$ cat src/rtl/serial_byte_loader_pkg.sv
// Shared constants for serial_byte_loader: default word width, hold-stage
// state encoding and the bit-counter width helper.
package serial_byte_loader_pkg;

  localparam int unsigned DEFAULT_WIDTH = 8;

  // Hold stage: EMPTY means no word waiting, FULL means DOUT carries a word.
  localparam logic [0:0] HOLD_EMPTY = 1'b0;
  localparam logic [0:0] HOLD_FULL  = 1'b1;

  // Bits needed to count 0..w (covers the extra parity slot as well).
  function automatic int unsigned cnt_width(input int unsigned w);
    return $clog2(w + 1);
  endfunction

endpackage

$ cat src/rtl/serial_byte_loader_bit_counter.sv
// Wrap-around counter 0..LAST with enable, synchronous active-high clear
// and a terminal-count flag that is high while the count equals LAST.
module bit_counter #(
  parameter int unsigned W    = 4,
  parameter int unsigned LAST = 7
) (
  input  logic CLK,
  input  logic RST,
  input  logic en,
  output logic tc
);

  localparam logic [W-1:0] LASTV = W'(LAST);

  logic [W-1:0] cnt;

  assign tc = (cnt == LASTV);

  // Count enabled events, wrapping to zero after LAST.
  always_ff @(posedge CLK) begin
    if (RST) begin
      cnt <= '0;
    end else if (en) begin
      cnt <= tc ? '0 : cnt + W'(1);
    end
  end

endmodule

$ cat src/rtl/serial_byte_loader.sv
// Serial-to-parallel loader: shifts accepted SIN bits into WIDTH-bit words
// and presents them on DOUT through a one-word holding stage with a
// valid/ready handshake on both sides.
// Optional build macro PARITY_SEL_EN: each word is followed by an even-parity
// bit and the PERR port reports the check result alongside the word.
module serial_byte_loader
  import serial_byte_loader_pkg::*;
#(
  parameter int unsigned WIDTH     = DEFAULT_WIDTH,
  parameter bit          MSB_FIRST = 1'b1
) (
  input  logic             CLK,
  input  logic             RST,
  input  logic             SIN,
  input  logic             SVALID,
  output logic             SREADY,
  output logic [WIDTH-1:0] DOUT,
  output logic             DVALID,
  input  logic             DREADY
`ifdef PARITY_SEL_EN
  ,
  output logic             PERR
`endif
);

  localparam int unsigned CW = cnt_width(WIDTH);
`ifdef PARITY_SEL_EN
  localparam int unsigned LAST = WIDTH;
`else
  localparam int unsigned LAST = WIDTH - 1;
`endif

  logic             accept;
  logic             tc;
  logic             complete;
  logic             shift_en;
  logic [WIDTH-1:0] sreg;
  logic [WIDTH-1:0] shifted;
  logic [WIDTH-1:0] word;
  logic [0:0]       state;

  assign accept   = SVALID && SREADY && !RST;
  assign complete = accept && tc;

  // Never accept the bit that would complete a word while the hold stage is
  // still occupied; depends on registered state only.
  assign SREADY = !((state == HOLD_FULL) && tc);
  assign DVALID = (state == HOLD_FULL);

  bit_counter #(
    .W    (CW),
    .LAST (LAST)
  ) u_cnt (
    .CLK (CLK),
    .RST (RST),
    .en  (accept),
    .tc  (tc)
  );

  // Next shift-register value with SIN inserted at the configured end.
  always_comb begin
    shifted = sreg;
    if (MSB_FIRST) begin
      shifted = {sreg[WIDTH-2:0], SIN};
    end else begin
      shifted = {SIN, sreg[WIDTH-1:1]};
    end
  end

`ifdef PARITY_SEL_EN
  // Parity slot: the data is already fully shifted in when the parity bit
  // arrives, so the stored word is sreg itself and SIN is excluded from it.
  assign shift_en = accept && !tc;
  assign word     = sreg;
`else
  // The completing bit is part of the word, so store the shifted value.
  assign shift_en = accept;
  assign word     = shifted;
`endif

  // Shift register for the word being assembled.
  always_ff @(posedge CLK) begin
    if (RST) begin
      sreg <= '0;
    end else if (shift_en) begin
      sreg <= shifted;
    end
  end

  // Hold stage: refill on completion takes priority over drain.
  always_ff @(posedge CLK) begin
    if (RST) begin
      state <= HOLD_EMPTY;
      DOUT  <= '0;
    end else if (complete) begin
      state <= HOLD_FULL;
      DOUT  <= word;
    end else if ((state == HOLD_FULL) && DREADY) begin
      state <= HOLD_EMPTY;
    end
  end

`ifdef PARITY_SEL_EN
  // Parity result registered together with the hold write.
  always_ff @(posedge CLK) begin
    if (RST) begin
      PERR <= 1'b0;
    end else if (complete) begin
      PERR <= (^sreg) ^ SIN;
    end
  end
`endif

endmodule

$ cat config.mk
export PLATFORM = ihp-sg13g2
export DESIGN_NAME = serial_byte_loader
export DESIGN_NICKNAME = d
export VERILOG_FILES = /design/src/rtl/serial_byte_loader_pkg.sv /design/src/rtl/serial_byte_loader_bit_counter.sv /design/src/rtl/serial_byte_loader.sv
export SDC_FILE = /design/constraint.sdc
export NUM_CORES = 1
export LEC_CHECK = 0
export ABC_CLOCK_PERIOD_IN_PS = 1100
export BUFFER_PORTS_ARGS = -buffer_cell sg13g2_buf_2
export CAP_MARGIN = 15
export CORE_AREA = 25 25 88 91
export CTS_BUF_LIST = sg13g2_buf_16
export DETAILED_ROUTE_END_ITERATION = 7
export DIE_AREA = 0 0 113 116
export GPL_TIMING_DRIVEN = 0
export PLACE_DENSITY = 0.66
export SLEW_MARGIN = 20
export SYNTH_ARGS = -nofsm -noshare
export SYNTH_HDL_FRONTEND = slang
export SYNTH_HIERARCHICAL = 1
export SYNTH_SLANG_ARGS = --single-unit
$ cat constraint.sdc
create_clock -name CLK -period 1.1 [get_ports CLK]
set_clock_uncertainty 0.1 [all_clocks]
set_input_delay 0.165 -clock CLK [delete_from_list [all_inputs] [get_ports CLK]]
set_output_delay 0.165 -clock CLK [all_outputs]
set_load 0.01 [all_outputs]
$ cat ihp-sg13g2_excerpts/config.mk
# Excerpt of ihp-sg13g2/config.mk
# The design's config.mk overrides what is set with ?=.
export DONT_USE_CELLS += \
sg13g2_lgcp_1 \
sg13g2_sighold \
sg13g2_slgcp_1 \
sg13g2_dfrbp_2
export IO_PLACER_V ?= Metal2
export IO_PLACER_H ?= Metal3
export MIN_ROUTING_LAYER    ?= Metal2
export MAX_ROUTING_LAYER    ?= Metal5
$ cat ihp-sg13g2_excerpts/tech.lef
# Excerpt of ihp-sg13g2/lef/sg13g2_tech.lef
LAYER Metal2
  TYPE ROUTING ;
  DIRECTION VERTICAL ;
  PITCH 0.48 ;
  WIDTH 0.20 ;
END Metal2
LAYER Metal3
  TYPE ROUTING ;
  DIRECTION HORIZONTAL ;
  PITCH 0.42 ;
  WIDTH 0.20 ;
END Metal3
LAYER Metal4
  TYPE ROUTING ;
  DIRECTION VERTICAL ;
  PITCH 0.48 ;
  WIDTH 0.20 ;
END Metal4
LAYER Metal5
  TYPE ROUTING ;
  DIRECTION HORIZONTAL ;
  PITCH 0.42 ;
  WIDTH 0.20 ;
END Metal5
# Excerpt of ihp-sg13g2/lef/sg13g2_stdcell.lef
SITE CoreSite
  CLASS CORE ;
  SIZE 0.48 BY 3.78 ;
END CoreSite
$ cat ihp-sg13g2_excerpts/setRC.tcl
# Excerpt of ihp-sg13g2/setRC.tcl
# Resistance in kohm and capacitance in pF, per um of wire. Final timing uses extracted values instead.
set_layer_rc -layer Metal2 -resistance 2.53519E-03 -capacitance 1.69121E-04
set_layer_rc -layer Metal3 -resistance 1.54329E-03 -capacitance 1.82832E-04
set_layer_rc -layer Metal4 -resistance 6.31424E-04 -capacitance 1.66454E-04
set_layer_rc -layer Metal5 -resistance 6.84051E-04 -capacitance 8.57431E-05
set_wire_rc -signal -resistance 2.07259E-03 -capacitance 1.73072E-04
set_wire_rc -clock -resistance 2.48603E-03 -capacitance 1.44812E-04
$ cat ihp-sg13g2_excerpts/cells.lib
/* An excerpt, not the whole library; the values are those that the flow read. It holds, for a
   selection of cell families, the type with the most total area after synthesis (run 1). Some cells
   of the worst setup path after synthesis (run 1) are included. Delay tables are given for some
   arcs of that path. Further tables are examples, with their first few index points only.
   Everything else is left out. */
/* ihp-sg13g2/lib/sg13g2_stdcell_typ_1p20V_25C.lib */
library (sg13g2_stdcell_typ_1p20V_25C) {
  delay_model : table_lookup;
  capacitive_load_unit (1,pf);
  leakage_power_unit : "1pW";
  time_unit : "1ns";
  voltage_unit : "1V";
  nom_temperature : 25;
  nom_voltage : 1.2;
  operating_conditions (sg13g2_stdcell_typ_1p20V_25C) {
    process : 1;
    temperature : 25;
    voltage : 1.2;
  }
  lu_table_template (TIMING_DELAY_7x7ds1) {
    variable_1 : input_net_transition;
    variable_2 : total_output_net_capacitance;
  }
  power_lut_template (passive_POWER_7x1ds1) {
    variable_1 : input_transition_time;
  }
  cell (sg13g2_dfrbpq_1) {
    area : 48.9888;
    cell_leakage_power : 510.516;
    pin (Q) {
      direction : "output";
      function : "IQ";
      timing () {
        related_pin : "CLK";
        timing_sense : non_unate;
        timing_type : rising_edge;
        cell_fall (TIMING_DELAY_7x7ds1) {
          index_1 ("0.0186, 0.0966, 0.174, 0.3294, 0.6408, 1.263, 2.5074");
          index_2 ("0.001, 0.0234, 0.039, 0.0648, 0.108, 0.18, 0.3");
          values ( \
            "0.154285, 0.209118, 0.243731, 0.300859, 0.396453, 0.555453, 0.820278", \
            "0.191894, 0.246853, 0.281603, 0.338701, 0.434144, 0.593605, 0.857955", \
            "0.217177, 0.272107, 0.306819, 0.363899, 0.459339, 0.618299, 0.883161", \
            "0.253708, 0.308658, 0.343414, 0.400468, 0.495945, 0.654813, 0.919667", \
            "0.304544, 0.359502, 0.394272, 0.451322, 0.546755, 0.705678, 0.97054", \
            "0.373717, 0.428682, 0.463415, 0.520528, 0.615938, 0.774976, 1.03977", \
            "0.460282, 0.51517, 0.549932, 0.607023, 0.702482, 0.861511, 1.12629" \
          );
        }
      }
    }
    pin (CLK) {
      direction : "input";
      capacitance : 0.00276968;
      internal_power () {
        rise_power (passive_POWER_7x1ds1) {
          index_1 ("0.0186, 0.0966");
          values ( \
            "0.0110468, 0.0106605" \
          );
        }
      }
    }
    pin (D) {
      direction : "input";
      capacitance : 0.00141962;
    }
    pin (RESET_B) {
      direction : "input";
      capacitance : 0.00508666;
    }
    ff (IQ,IQN) {
      clear : "RESET_B'";
      clocked_on : "CLK";
      next_state : "D";
    }
  }
  cell (sg13g2_mux2_1) {
    area : 18.144;
    cell_leakage_power : 246.339;
    pin (X) {
      direction : "output";
      function : "(!S*A0)+(S*A1)";
    }
    pin (A0) {
      direction : "input";
      capacitance : 0.00278055;
    }
    pin (A1) {
      direction : "input";
      capacitance : 0.00288461;
    }
    pin (S) {
      direction : "input";
      capacitance : 0.00505031;
    }
  }
  cell (sg13g2_nand3_1) {
    area : 9.072;
    pin (Y) {
      direction : "output";
      function : "!(A*B*C)";
      timing () {
        related_pin : "A";
        timing_sense : negative_unate;
        timing_type : combinational;
        cell_fall (TIMING_DELAY_7x7ds1) {
          index_1 ("0.0186, 0.0966, 0.174, 0.3294, 0.6408, 1.263, 2.5074");
          index_2 ("0.001, 0.0234, 0.039, 0.0648, 0.108, 0.18, 0.3");
          values ( \
            "0.0439296, 0.180243, 0.273306, 0.426913, 0.684112, 1.11264, 1.82685", \
            "0.0694206, 0.217081, 0.310674, 0.464647, 0.722055, 1.15111, 1.86538", \
            "0.0856332, 0.252329, 0.347774, 0.502035, 0.759518, 1.18809, 1.90242", \
            "0.108146, 0.311207, 0.416124, 0.575859, 0.834069, 1.2623, 1.97746", \
            "0.140848, 0.401689, 0.527262, 0.708536, 0.98259, 1.41476, 2.12781", \
            "0.187646, 0.531913, 0.692326, 0.915855, 1.23504, 1.70455, 2.43509", \
            "0.254861, 0.712685, 0.926169, 1.21319, 1.61689, 2.17871, 2.99382" \
          );
        }
      }
    }
    pin (A) {
      direction : "input";
      capacitance : 0.00287977;
    }
    pin (B) {
      direction : "input";
      capacitance : 0.00300949;
    }
    pin (C) {
      direction : "input";
      capacitance : 0.00297917;
    }
  }
  cell (sg13g2_nor2_1) {
    area : 7.2576;
    pin (Y) {
      direction : "output";
      function : "!(A+B)";
      timing () {
        related_pin : "B";
        timing_sense : negative_unate;
        timing_type : combinational;
        cell_fall (TIMING_DELAY_7x7ds1) {
          index_1 ("0.0186, 0.0966, 0.174, 0.3294, 0.6408, 1.263, 2.5074");
          index_2 ("0.001, 0.0234, 0.039, 0.0648, 0.108, 0.18, 0.3");
          values ( \
            "0.0219387, 0.0737406, 0.108211, 0.165142, 0.260506, 0.419373, 0.68405", \
            "0.0431965, 0.119781, 0.157191, 0.215366, 0.310773, 0.469518, 0.734276", \
            "0.0545436, 0.154157, 0.198188, 0.261703, 0.359724, 0.518755, 0.783124", \
            "0.0688692, 0.205559, 0.262306, 0.339533, 0.449556, 0.615191, 0.880689", \
            "0.0873237, 0.280785, 0.358076, 0.459941, 0.597672, 0.790102, 1.0737", \
            "0.10902, 0.384406, 0.495475, 0.63532, 0.822689, 1.06863, 1.40788", \
            "0.131103, 0.515321, 0.67762, 0.882984, 1.14255, 1.48329, 1.92656" \
          );
        }
      }
    }
    pin (A) {
      direction : "input";
      capacitance : 0.00304068;
    }
    pin (B) {
      direction : "input";
      capacitance : 0.00291906;
    }
  }
  cell (sg13g2_nor2b_1) {
    area : 9.072;
    cell_leakage_power : 130.258;
    pin (Y) {
      direction : "output";
      function : "!(A+!B_N)";
    }
    pin (A) {
      direction : "input";
      capacitance : 0.00292348;
    }
    pin (B_N) {
      direction : "input";
      capacitance : 0.00226593;
    }
  }
}
* Cells and area after synthesis (run 1), for the excerpt's cell types *
instances and area
  cell              count  total area (um2)
  dfrbpq_1          20     979.8
  mux2_1            15     272.2
  nor2b_1           17     154.2
  nor2_1            5      36.3
  nand3_1           2      18.1
  other types (12)  16     176.0
  all cells         75     1,636.6

* Cell delays on the worst setup path before layout (run 1) *
OpenSTA, ideal clock, no wires.

launch
  path type = reg2reg
  clock arrival at the launching flip-flop = 0.0000 ns

arc by arc
  cell      timing arc  edge in and out  input transition (ns)  fanout  load (pF)  cell delay (ns)
  dfrbpq_1  CLK->Q      rise->fall       0.0000                 5       0.0166     0.1835
  nand3_1   A->Y        fall->rise       0.0592                 1       0.0030     0.0445
  nor2_1    B->Y        rise->fall       0.0370                 2       0.0083     0.0458
  nand2_2   B->Y        fall->rise       0.0389                 2       0.0160     0.0540
  nand2_2   B->Y        rise->fall       0.0512                 8       0.0379     0.1282
  nor2_1    B->Y        fall->rise       0.1222                 4       0.0144     0.1532
  nand3_1   A->Y        rise->fall       0.1470                 1       0.0050     0.1089
  xor2_1    B->X        fall->fall       0.0867                 1       0.0028     0.1133
  nor2_1    B->Y        fall->rise       0.0500                 1       0.0014     0.0472

at the end point
  data arrival time = 0.8786 ns
  required time = 0.8787 ns
  slack = 0.0001 ns

==> impl_metrics.toml, run 1 <==
[layout]
fin_nets = 129
final_common_cell = "tiehi"
diodes = 0
final_cell_mix = "20 x tiehi, 17 x dfrbpq_1, 17 x nor2b_1, 15 x mux2_1, 13 x buf_2"
fillers = 209
syn_to_final_growth_pct = 40.02
stdcell_area_um2 = 2292
layout-drive-gt1-share_pct = 27.05
finalNonFillerCells = 122

[synthesis]
yosysUniqueCellTypes = 17
ys_seq_area_share_pct = 59.87
synthTopCellsByArea = "dfrbpq_1 60%, mux2_1 17%, nor2b_1 9.4%, nor2_1 2.2%, buf_4 1.8%"
syn_avg_cell_area_um2 = 21.82
syn-cell-area_um2 = 1637
ys_ff_latch = 20
netlist_instances = 75
yosys_warnings = 4
synth_top_area_share_pct = 59.87
synth_top_cell_by_area = "dfrbpq_1"

[hold_path]
hold_path_depth = 2
worstHoldPathType = "in2reg"

[timing]
setup_viol = 0
drv_fanout = 0
layout_min_cycle_time_ps = 1025
finalHoldViolCount = 0
rsz0062_at_grt = "true"
slew_violations = 0
fmax_mhz = 975.6
finalCritPeriodShare_pct = 93.18
slew-limit-headroom_pct = 94.72
worstMarginPinSlew_ps = 132.4

[setup_path]
cp-end-kind = "flip-flop"
cp.required_ps = 1010
path_max_fanout = 8
path_class = "in2reg"
arrival_ps = 940
crit_path_start_kind = "input pin"
worstRegToRegCells = 6

[global_routing]
grt_max_degree = 9
grt_remaining_overflow = 0
grt_pass1_wl_um = 4046
grt_pass1_vias = 647
antenna_found_initial = 0
gr-usage-metal4_pct = 0
track_usage_pct = 2.888
use_metal2_pct = 8.404
use_metal3_pct = 3.639
busiest_layer = "Metal2"

[die]
die_h_um = 116
coreArea_um2 = 4010
io_pins = 15
num_rows = 17
start_util_pct = 40.81
die_width_um = 113
die_area_um2 = 13110
taps = 0

[drt]
first_iter_violations = 9
via_count = 577
drt-wirelength-per-cell_um = 20.62
routed_wirelength_um = 2516
ant_nets = 0
drc_errors = 0
vias_per_cell = 4.730
drtPass1Iterations = 3

[run]
drv_cap = 0

[power_and_ir_drop]
clock_power_share_pct = 45.1
pwr-share-seq_pct = 51.4
p_int_mw = 1.695
peakVddDrop_mv = 5.617
p_switching_uw = 254.5
p_leak_nw = 125.6
switching_share_pct = 13.05
p_comb_share_pct = 3.5
power_density_nw_per_um2 = 851.0

[placed_design]
portBuffers = 14
gp_congestion = 0.4573
dp_cells = 110
dp_hpwl_um = 1839
placed_area_um2 = 1916

[clock_tree]
htreeDepth = 2
root_buffer = "buf_16"
cts_buffer_depth = 2
clkSinkCount = 20
tritoncts = "built"
path_clk_slew_ps = 20
cts_buffers = 5
clk_latency_ps = 130
cts_hold_buf = 0

[run_status]
status = "finished, final reports clean"
-- critical path, cell delays in order --
cell and delay, ps:
buf_4 70, buf_4 80, buf_8 80, buf_8 80, buf_8 80, nor2_2 90, nand3_1 110, xor2_1 120
nor2_1 60
-- synthesized netlist by cell type --
cell	number
nand2b_1	1
nor2b_1	17
nor2_1	5
nand3b_1	1
buf_2	1
dfrbpq_1	20
nand2_2	2
and2_1	1
tiehi	2
nand2_1	1
xor2_1	2
a21oi_1	1
xnor2_1	1
nand3_1	2
nand4_1	1
mux2_1	15
buf_4	2
-- routing by layer --
layer | wire [µm] | share of wire, %
Metal2 | 1653 | 66
Metal3 | 862 | 34
Metal4 | 0 | 0
Metal5 | 0 | 0
-- worst paths after layout --
path,end,start,slack [ps]
min,u_cnt/cnt[2]$_SDFFE_PP0P_,RST,80
max reg2reg,DOUT[2]$_SDFFE_PP0P_,u_cnt/cnt[0]$_SDFFE_PP0P_,90
max,u_cnt/cnt[2]$_SDFFE_PP0P_,RST,70
min reg2reg,DVALID$_SDFFE_PP0P_,DVALID$_SDFFE_PP0P_,230
-- final cells by class --
| class | count | area, µm² | area share (%) |
|---|---|---|---|
| multi-input cells | 50 | 611.5 | 26.68 |
| plain buffers | 3 | 52.62 | 2.296 |
| flip-flops and latches | 20 | 985.2 | 42.99 |
| tie cells | 20 | 145.2 | 6.334 |
| clock buffers | 5 | 226.8 | 9.897 |
| repair buffers | 24 | 270.3 | 11.80 |
-- through the flow --
step	hold WS [ps]	worst slack, ps	TNS (ps)	power (mW)	util (%)
after floorplan	120.9	0.1402	0	1.040	-
after global placement	220.7	-87.06	-165.8	1.051	47.24
after detailed placement	229.6	-360.9	-2077	1.054	47.78
after CTS	91.32	8.117	0	1.949	54.80
after global routing	93.70	-9.002	-9.002	2.003	57.15
final	84.40	74.97	0	1.950	57.15
-- state kept, by name (all words and copies together) (netlist names) --
signal     cells
u_cnt/cnt      4
sreg           7
DOUT           8
DVALID         1
-- power by group through the flow --
stage          clock network [mW]  registers, mW  logic [mW]
3_3_place_gp                    0           1.01      0.0432
3_5_place_dp                    0           1.01      0.0453
2_1_floorplan                   0           1.01      0.0323
4_1_cts                     0.895           1.00      0.0530
6_report                    0.880           1.00      0.0674
5_1_grt                     0.926           1.00      0.0744
-- what timing repair did --
| item | 4_1_cts | 5_1_grt |
|---|---|---|
| setup endpoints to repair | 12 | 10 |
| setup buffers | 2 | 5 |
| pin swaps | 2 | 7 |
| gates resized for setup | 7 | 9 |
-- kinds of logic (layout without fill, tap and decap cells) --
logic type	count (synthesis)	in the layout	synth area share, %
buffers and inverters	3	32	2.328
muxes	15	15	16.63
xor gates and xnor gates	3	3	2.661
other	2	20	0.8869
AOI/OAI and AO/OA	1	1	0.5543
DFF	20	20	59.87
and+or+nand+nor	31	31	17.07
(Power assumes the default switching activity.)
==> run 2: changes to the inputs <==
- CORE_AREA: 25 25 88 91 -> not set
- CORE_MARGIN: not set -> 17
- CORE_UTILIZATION: not set -> 42
- DIE_AREA: 0 0 113 116 -> not set
==> impl_metrics.toml, run 2 (same netlist as run 1, synthesis figures left out) <==
[drt]
via_count = 588
route.metal4.wl_um = 16
wl_metal2_um = 1338
first_iter_violations = 24
drtPass1Iterations = 3
vias_per_cell = 4.983
routed_wirelength_um = 2290
drc_errors = 0
wl_metal3_um = 936
drt-wirelength-per-cell_um = 19.41
ant_nets = 0

[timing]
drv_fanout = 0
finalHoldViolCount = 0
slew_violations = 0
tns_ps = 0
rsz0062_at_grt = "true"
slew-limit-headroom_pct = 94.62
setup_viol = 0
fmax_mhz = 961.0
finalCritPeriodShare_pct = 94.59
layout_min_cycle_time_ps = 1041
worstMarginPinSlew_ps = 134.9

[layout]
fillers = 196
syn_to_final_growth_pct = 37.36
fin_nets = 125
top_regs = "DOUT x8, sreg x7, u_cnt/cnt x4"
final_cell_mix = "20 x tiehi, 17 x dfrbpq_1, 17 x nor2b_1, 15 x mux2_1, 14 x buf_2"
final_common_cell = "tiehi"
finalNonFillerCells = 118
diodes = 0
largest_register_ffs = 8
layout-drive-gt1-share_pct = 27.97
regMostFlops = "DOUT"

[setup_path]
r2r_slack_ps = 80
reg2reg_from = "u_cnt/cnt[0]$_SDFFE_PP0P_"
cp.required_ps = 1010
arrival_ps = 950
worstRegToRegCells = 6
path_max_fanout = 8
cp-end-kind = "flip-flop"
regToRegEndpoint = "DOUT[7]$_SDFFE_PP0P_"
crit_path_start_kind = "input pin"
path_class = "in2reg"

[global_routing]
grt_pass1_vias = 609
grt_pass1_wl_um = 3578
track_usage_pct = 3.706
grt_max_degree = 9
grt_remaining_overflow = 0
antenna_found_initial = 0

[clock_tree]
htreeDepth = 2
path_clk_slew_ps = 20
clk_latency_ps = 130
cts_buffer_depth = 2
tritoncts = "built"
clkSinkCount = 20
root_buffer = "buf_16"
cts_buffers = 5

[hold_path]
hold_path_depth = 2
worstHoldPathType = "in2reg"
holdCritStartpoint = "RST"
hold_end = "u_cnt/cnt[0]$_SDFFE_PP0P_"

[die]
io_pins = 15
die_width_um = 96.43
coreArea_um2 = 3745
die_h_um = 96.43
start_util_pct = 43.70
num_rows = 16
die_area_um2 = 9298
taps = 0

[power_and_ir_drop]
peakVddDrop_mv = 8.466
p_leak_nw = 108.5
power_density_nw_per_um2 = 867.4

[placed_design]
gp_congestion = 0.4490
dp_hpwl_um = 1657
dp_cells = 110
portBuffers = 14

[run_status]
status = "finished, final reports clean"

[run]
drv_cap = 0
==> run 2: what timing repair did <==
action / CTS / global route
setup buffers: 3 / 0
setup endpoints to repair: 12 / 12
pin swaps: 2 / 5
hold buffers: 0 / 0
resized for setup: 7 / 7
==> run 2: worst max-delay path, stage by stage <==
cell,delay [ps]
buf_2,80
buf_4,80
buf_4,90
buf_8,80
buf_8,80
nor2_2,80
nand3_1,110
xor2_1,120
nor2_1,60
==> run 2: cell type report <==
| class | instances | area, µm² | share of cell area (%) |
|---|---|---|---|
| Sequential cell | 20 | 985.2 | 43.83 |
| Multi-Input combinational cell | 50 | 611.5 | 27.20 |
| Clock buffer | 5 | 226.8 | 10.09 |
| Timing Repair Buffer | 20 | 226.8 | 10.09 |
| Tie cell | 20 | 145.2 | 6.457 |
| Buffer | 3 | 52.62 | 2.341 |
==> run 2: metal layers <==
| metal | part of all wire [%] | global-route usage (%) |
|---|---|---|
| Metal2 | 58 | 9.855 |
| Metal3 | 41 | 5.558 |
| Metal4 | 0.70 | 0 |
| Metal5 | 0 | 0 |
==> run 2: how the worst max path moves through the flow <==
stage                                    from                   endpoint  slack, ps  cells after the start
floorplan           u_cnt/cnt[0]$_SDFFE_PP0P_  u_cnt/cnt[2]$_SDFFE_PP0P_        0.1                      8
detailed placement                        RST  u_cnt/cnt[2]$_SDFFE_PP0P_       -360                      9
CTS                                       RST  u_cnt/cnt[2]$_SDFFE_PP0P_         30                      9
finish                                    RST  u_cnt/cnt[2]$_SDFFE_PP0P_         60                      9
global placement    u_cnt/cnt[0]$_SDFFE_PP0P_  u_cnt/cnt[2]$_SDFFE_PP0P_       -110                      8
global route        u_cnt/cnt[0]$_SDFFE_PP0P_  u_cnt/cnt[2]$_SDFFE_PP0P_         -7                      8
==> run 2: power breakdown <==
| group | total [mW] | switching (mW) | internal [mW] |
|---|---|---|---|
| Combinational | 0.0600 | 0.0281 | 0.0318 |
| Clock | 0.887 | 0.226 | 0.660 |
| Sequential | 1.00 | 0.00378 | 0.999 |
==> run 2: stage by stage <==
| stage | area (µm²) | hold WS (ps) | power [mW] | worst slack (ps) | utilization [%] |
|---|---|---|---|---|---|
| after floorplan | 1767 | 120.9 | 1.040 | 0.1402 | - |
| after global placement | 1894 | 221.0 | 1.051 | -108.3 | 50.58 |
| after detailed placement | 1916 | 221.6 | 1.053 | -356.6 | 51.16 |
| after CTS | 2205 | 81.64 | 1.954 | 28.79 | 58.87 |
| after global routing | 2248 | 81.26 | 1.998 | -6.601 | 60.03 |
| final | 2248 | 85.84 | 1.950 | 59.46 | 60.03 |
==> run 3: changes to the inputs <==
- ABC_CLOCK_PERIOD_IN_PS: 1100 -> 900
- clock period: 1.1 -> 0.9 ns (I/O delays scaled with it)
==> impl_metrics.toml, run 3 (same netlist as run 1, synthesis figures left out) <==
[setup_path]
crit_family = "buffers and inverters"
worstRegToRegCells = 9
cp-end-kind = "flip-flop"
worst-path-stages = 10
path_class = "in2reg"
max_stage_delay_ps = 90
crit_buf_inv = 7
crit_chain = "buf_2 > buf_4 > buf_8 > buf_8 > buf_8 > nor2_2 > buf_1 > buf_1 > nand4_1 > and2_1"
crit_path_start_kind = "input pin"
path_max_fanout = 8
path_common_cell = "buf_8"
slowest_stage = "buf_4"
cp.required_ps = 820
arrival_ps = 930

[global_routing]
antenna_found_initial = 0
track_usage_pct = 4.210
busiest_layer = "Metal2"
use_metal2_pct = 11.69
grt_remaining_overflow = 0
grt_pass1_wl_um = 4176
use_metal3_pct = 5.952
grt_pass1_vias = 685
gr-usage-metal4_pct = 0
grt_max_degree = 9

[power_and_ir_drop]
power_density_nw_per_um2 = 1028
p_leak_nw = 105.0
power_mw = 2.414
peakVddDrop_mv = 5.022

[layout]
layout-drive-gt1-share_pct = 27.56
final_cell_mix = "20 x tiehi, 17 x dfrbpq_1, 17 x nor2b_1, 15 x mux2_1, 14 x buf_2"
diodes = 0
syn_to_final_growth_pct = 43.46
fillers = 193
fin_nets = 131
regMostFlops = "DOUT"
top_regs = "DOUT x8, sreg x7, u_cnt/cnt x4"
final_common_cell = "tiehi"
finalNonFillerCells = 127
largest_register_ffs = 8

[timing]
fmax_mhz = 992.4
rsz0062_at_grt = "true"
slew-limit-headroom_pct = 94.86
worstMarginPinSlew_ps = 128.9
finalHoldViolCount = 0
setup_viol = 20
drv_fanout = 0
slew_violations = 0
layout_min_cycle_time_ps = 1008
fin_ws_ps = -107.6
finalCritPeriodShare_pct = 112.0

[placed_design]
portBuffers = 14
dp_hpwl_um = 1716
preCtsSetupSlack_ps = -449.6
gp_congestion = 0.4510
dp_cells = 110

[die]
die_h_um = 96.43
die_area_um2 = 9298
start_util_pct = 43.70
io_pins = 15
coreArea_um2 = 3745
taps = 0
num_rows = 16
die_width_um = 96.43

[drt]
first_iter_violations = 14
drt-wirelength-per-cell_um = 18.61
via_count = 596
ant_nets = 0
routed_wirelength_um = 2363
vias_per_cell = 4.693
drc_errors = 0
drtPass1Iterations = 4

[clock_tree]
cts_hold_buf = 0
tritoncts = "built"
htreeDepth = 2
cts_buffers = 5
path_clk_slew_ps = 20
clkSinkCount = 20
clk_latency_ps = 130
root_buffer = "buf_16"
cts_buffer_depth = 2

[run]
drv_cap = 0

[run_status]
violations = "setup timing"
status = "finished with violations"

[hold_path]
hold_path_depth = 2
worstHoldPathType = "in2reg"
==> run 3: layout make-up <==
type	instances	area, µm²	share of cell area [%]
clock buffers	5	226.8	9.660
multi-input cells	50	620.5	26.43
plain buffers	3	52.62	2.241
repair buffers	26	301.2	12.83
flip-flops and latches	20	985.2	41.96
clock inverters	3	16.33	0.6955
tie cells	20	145.2	6.182
==> run 3: per-layer routing <==
metal / wire, µm / vias to the layer above
Metal5: 0 / -
Metal4: 0 / 0
Metal3: 973 / 0
Metal2: 1389 / 247
Metal1: - / 349
==> run 3: final timing paths <==
check,from,end,slack [ps]
setup / recovery,RST,u_cnt/cnt[3]$_SDFFE_PP0P_,-110
hold / removal,RST,u_cnt/cnt[0]$_SDFFE_PP0P_,50
setup reg to reg,u_cnt/cnt[0]$_SDFFE_PP0P_,u_cnt/cnt[3]$_SDFFE_PP0P_,-90
hold reg to reg,DVALID$_SDFFE_PP0P_,DVALID$_SDFFE_PP0P_,240
==> run 3: timing repair <==
item / 4_1_cts / 5_1_grt
cloned: 0 / 0
gates resized for setup: 13 / 1
setup buffers: 7 / 2
pin swaps: 7 / 3
setup endpoints to repair: 21 / 21
==> run 3: power breakdown <==
part | switching (mW) | internal (mW) | total (mW)
combinational | 0.0391 | 0.0440 | 0.0831
sequential | 0.00203 | 1.22 | 1.22
clock | 0.291 | 0.818 | 1.11
total | 0.332 | 2.08 | 2.41
==> run 3: stage by stage <==
stage / area (µm²) / utilization, % / hold WS [ps] / TNS, ps
2_1_floorplan: 1780 / - / 90.83 / -502.4
3_3_place_gp: 1907 / 50.92 / 190.2 / -1473
3_5_place_dp: 1929 / 51.50 / 194.3 / -4638
4_1_cts: 2328 / 62.16 / 52.38 / -1472
5_1_grt: 2348 / 62.69 / 50.43 / -2925
6_report: 2348 / 62.69 / 51.93 / -1237
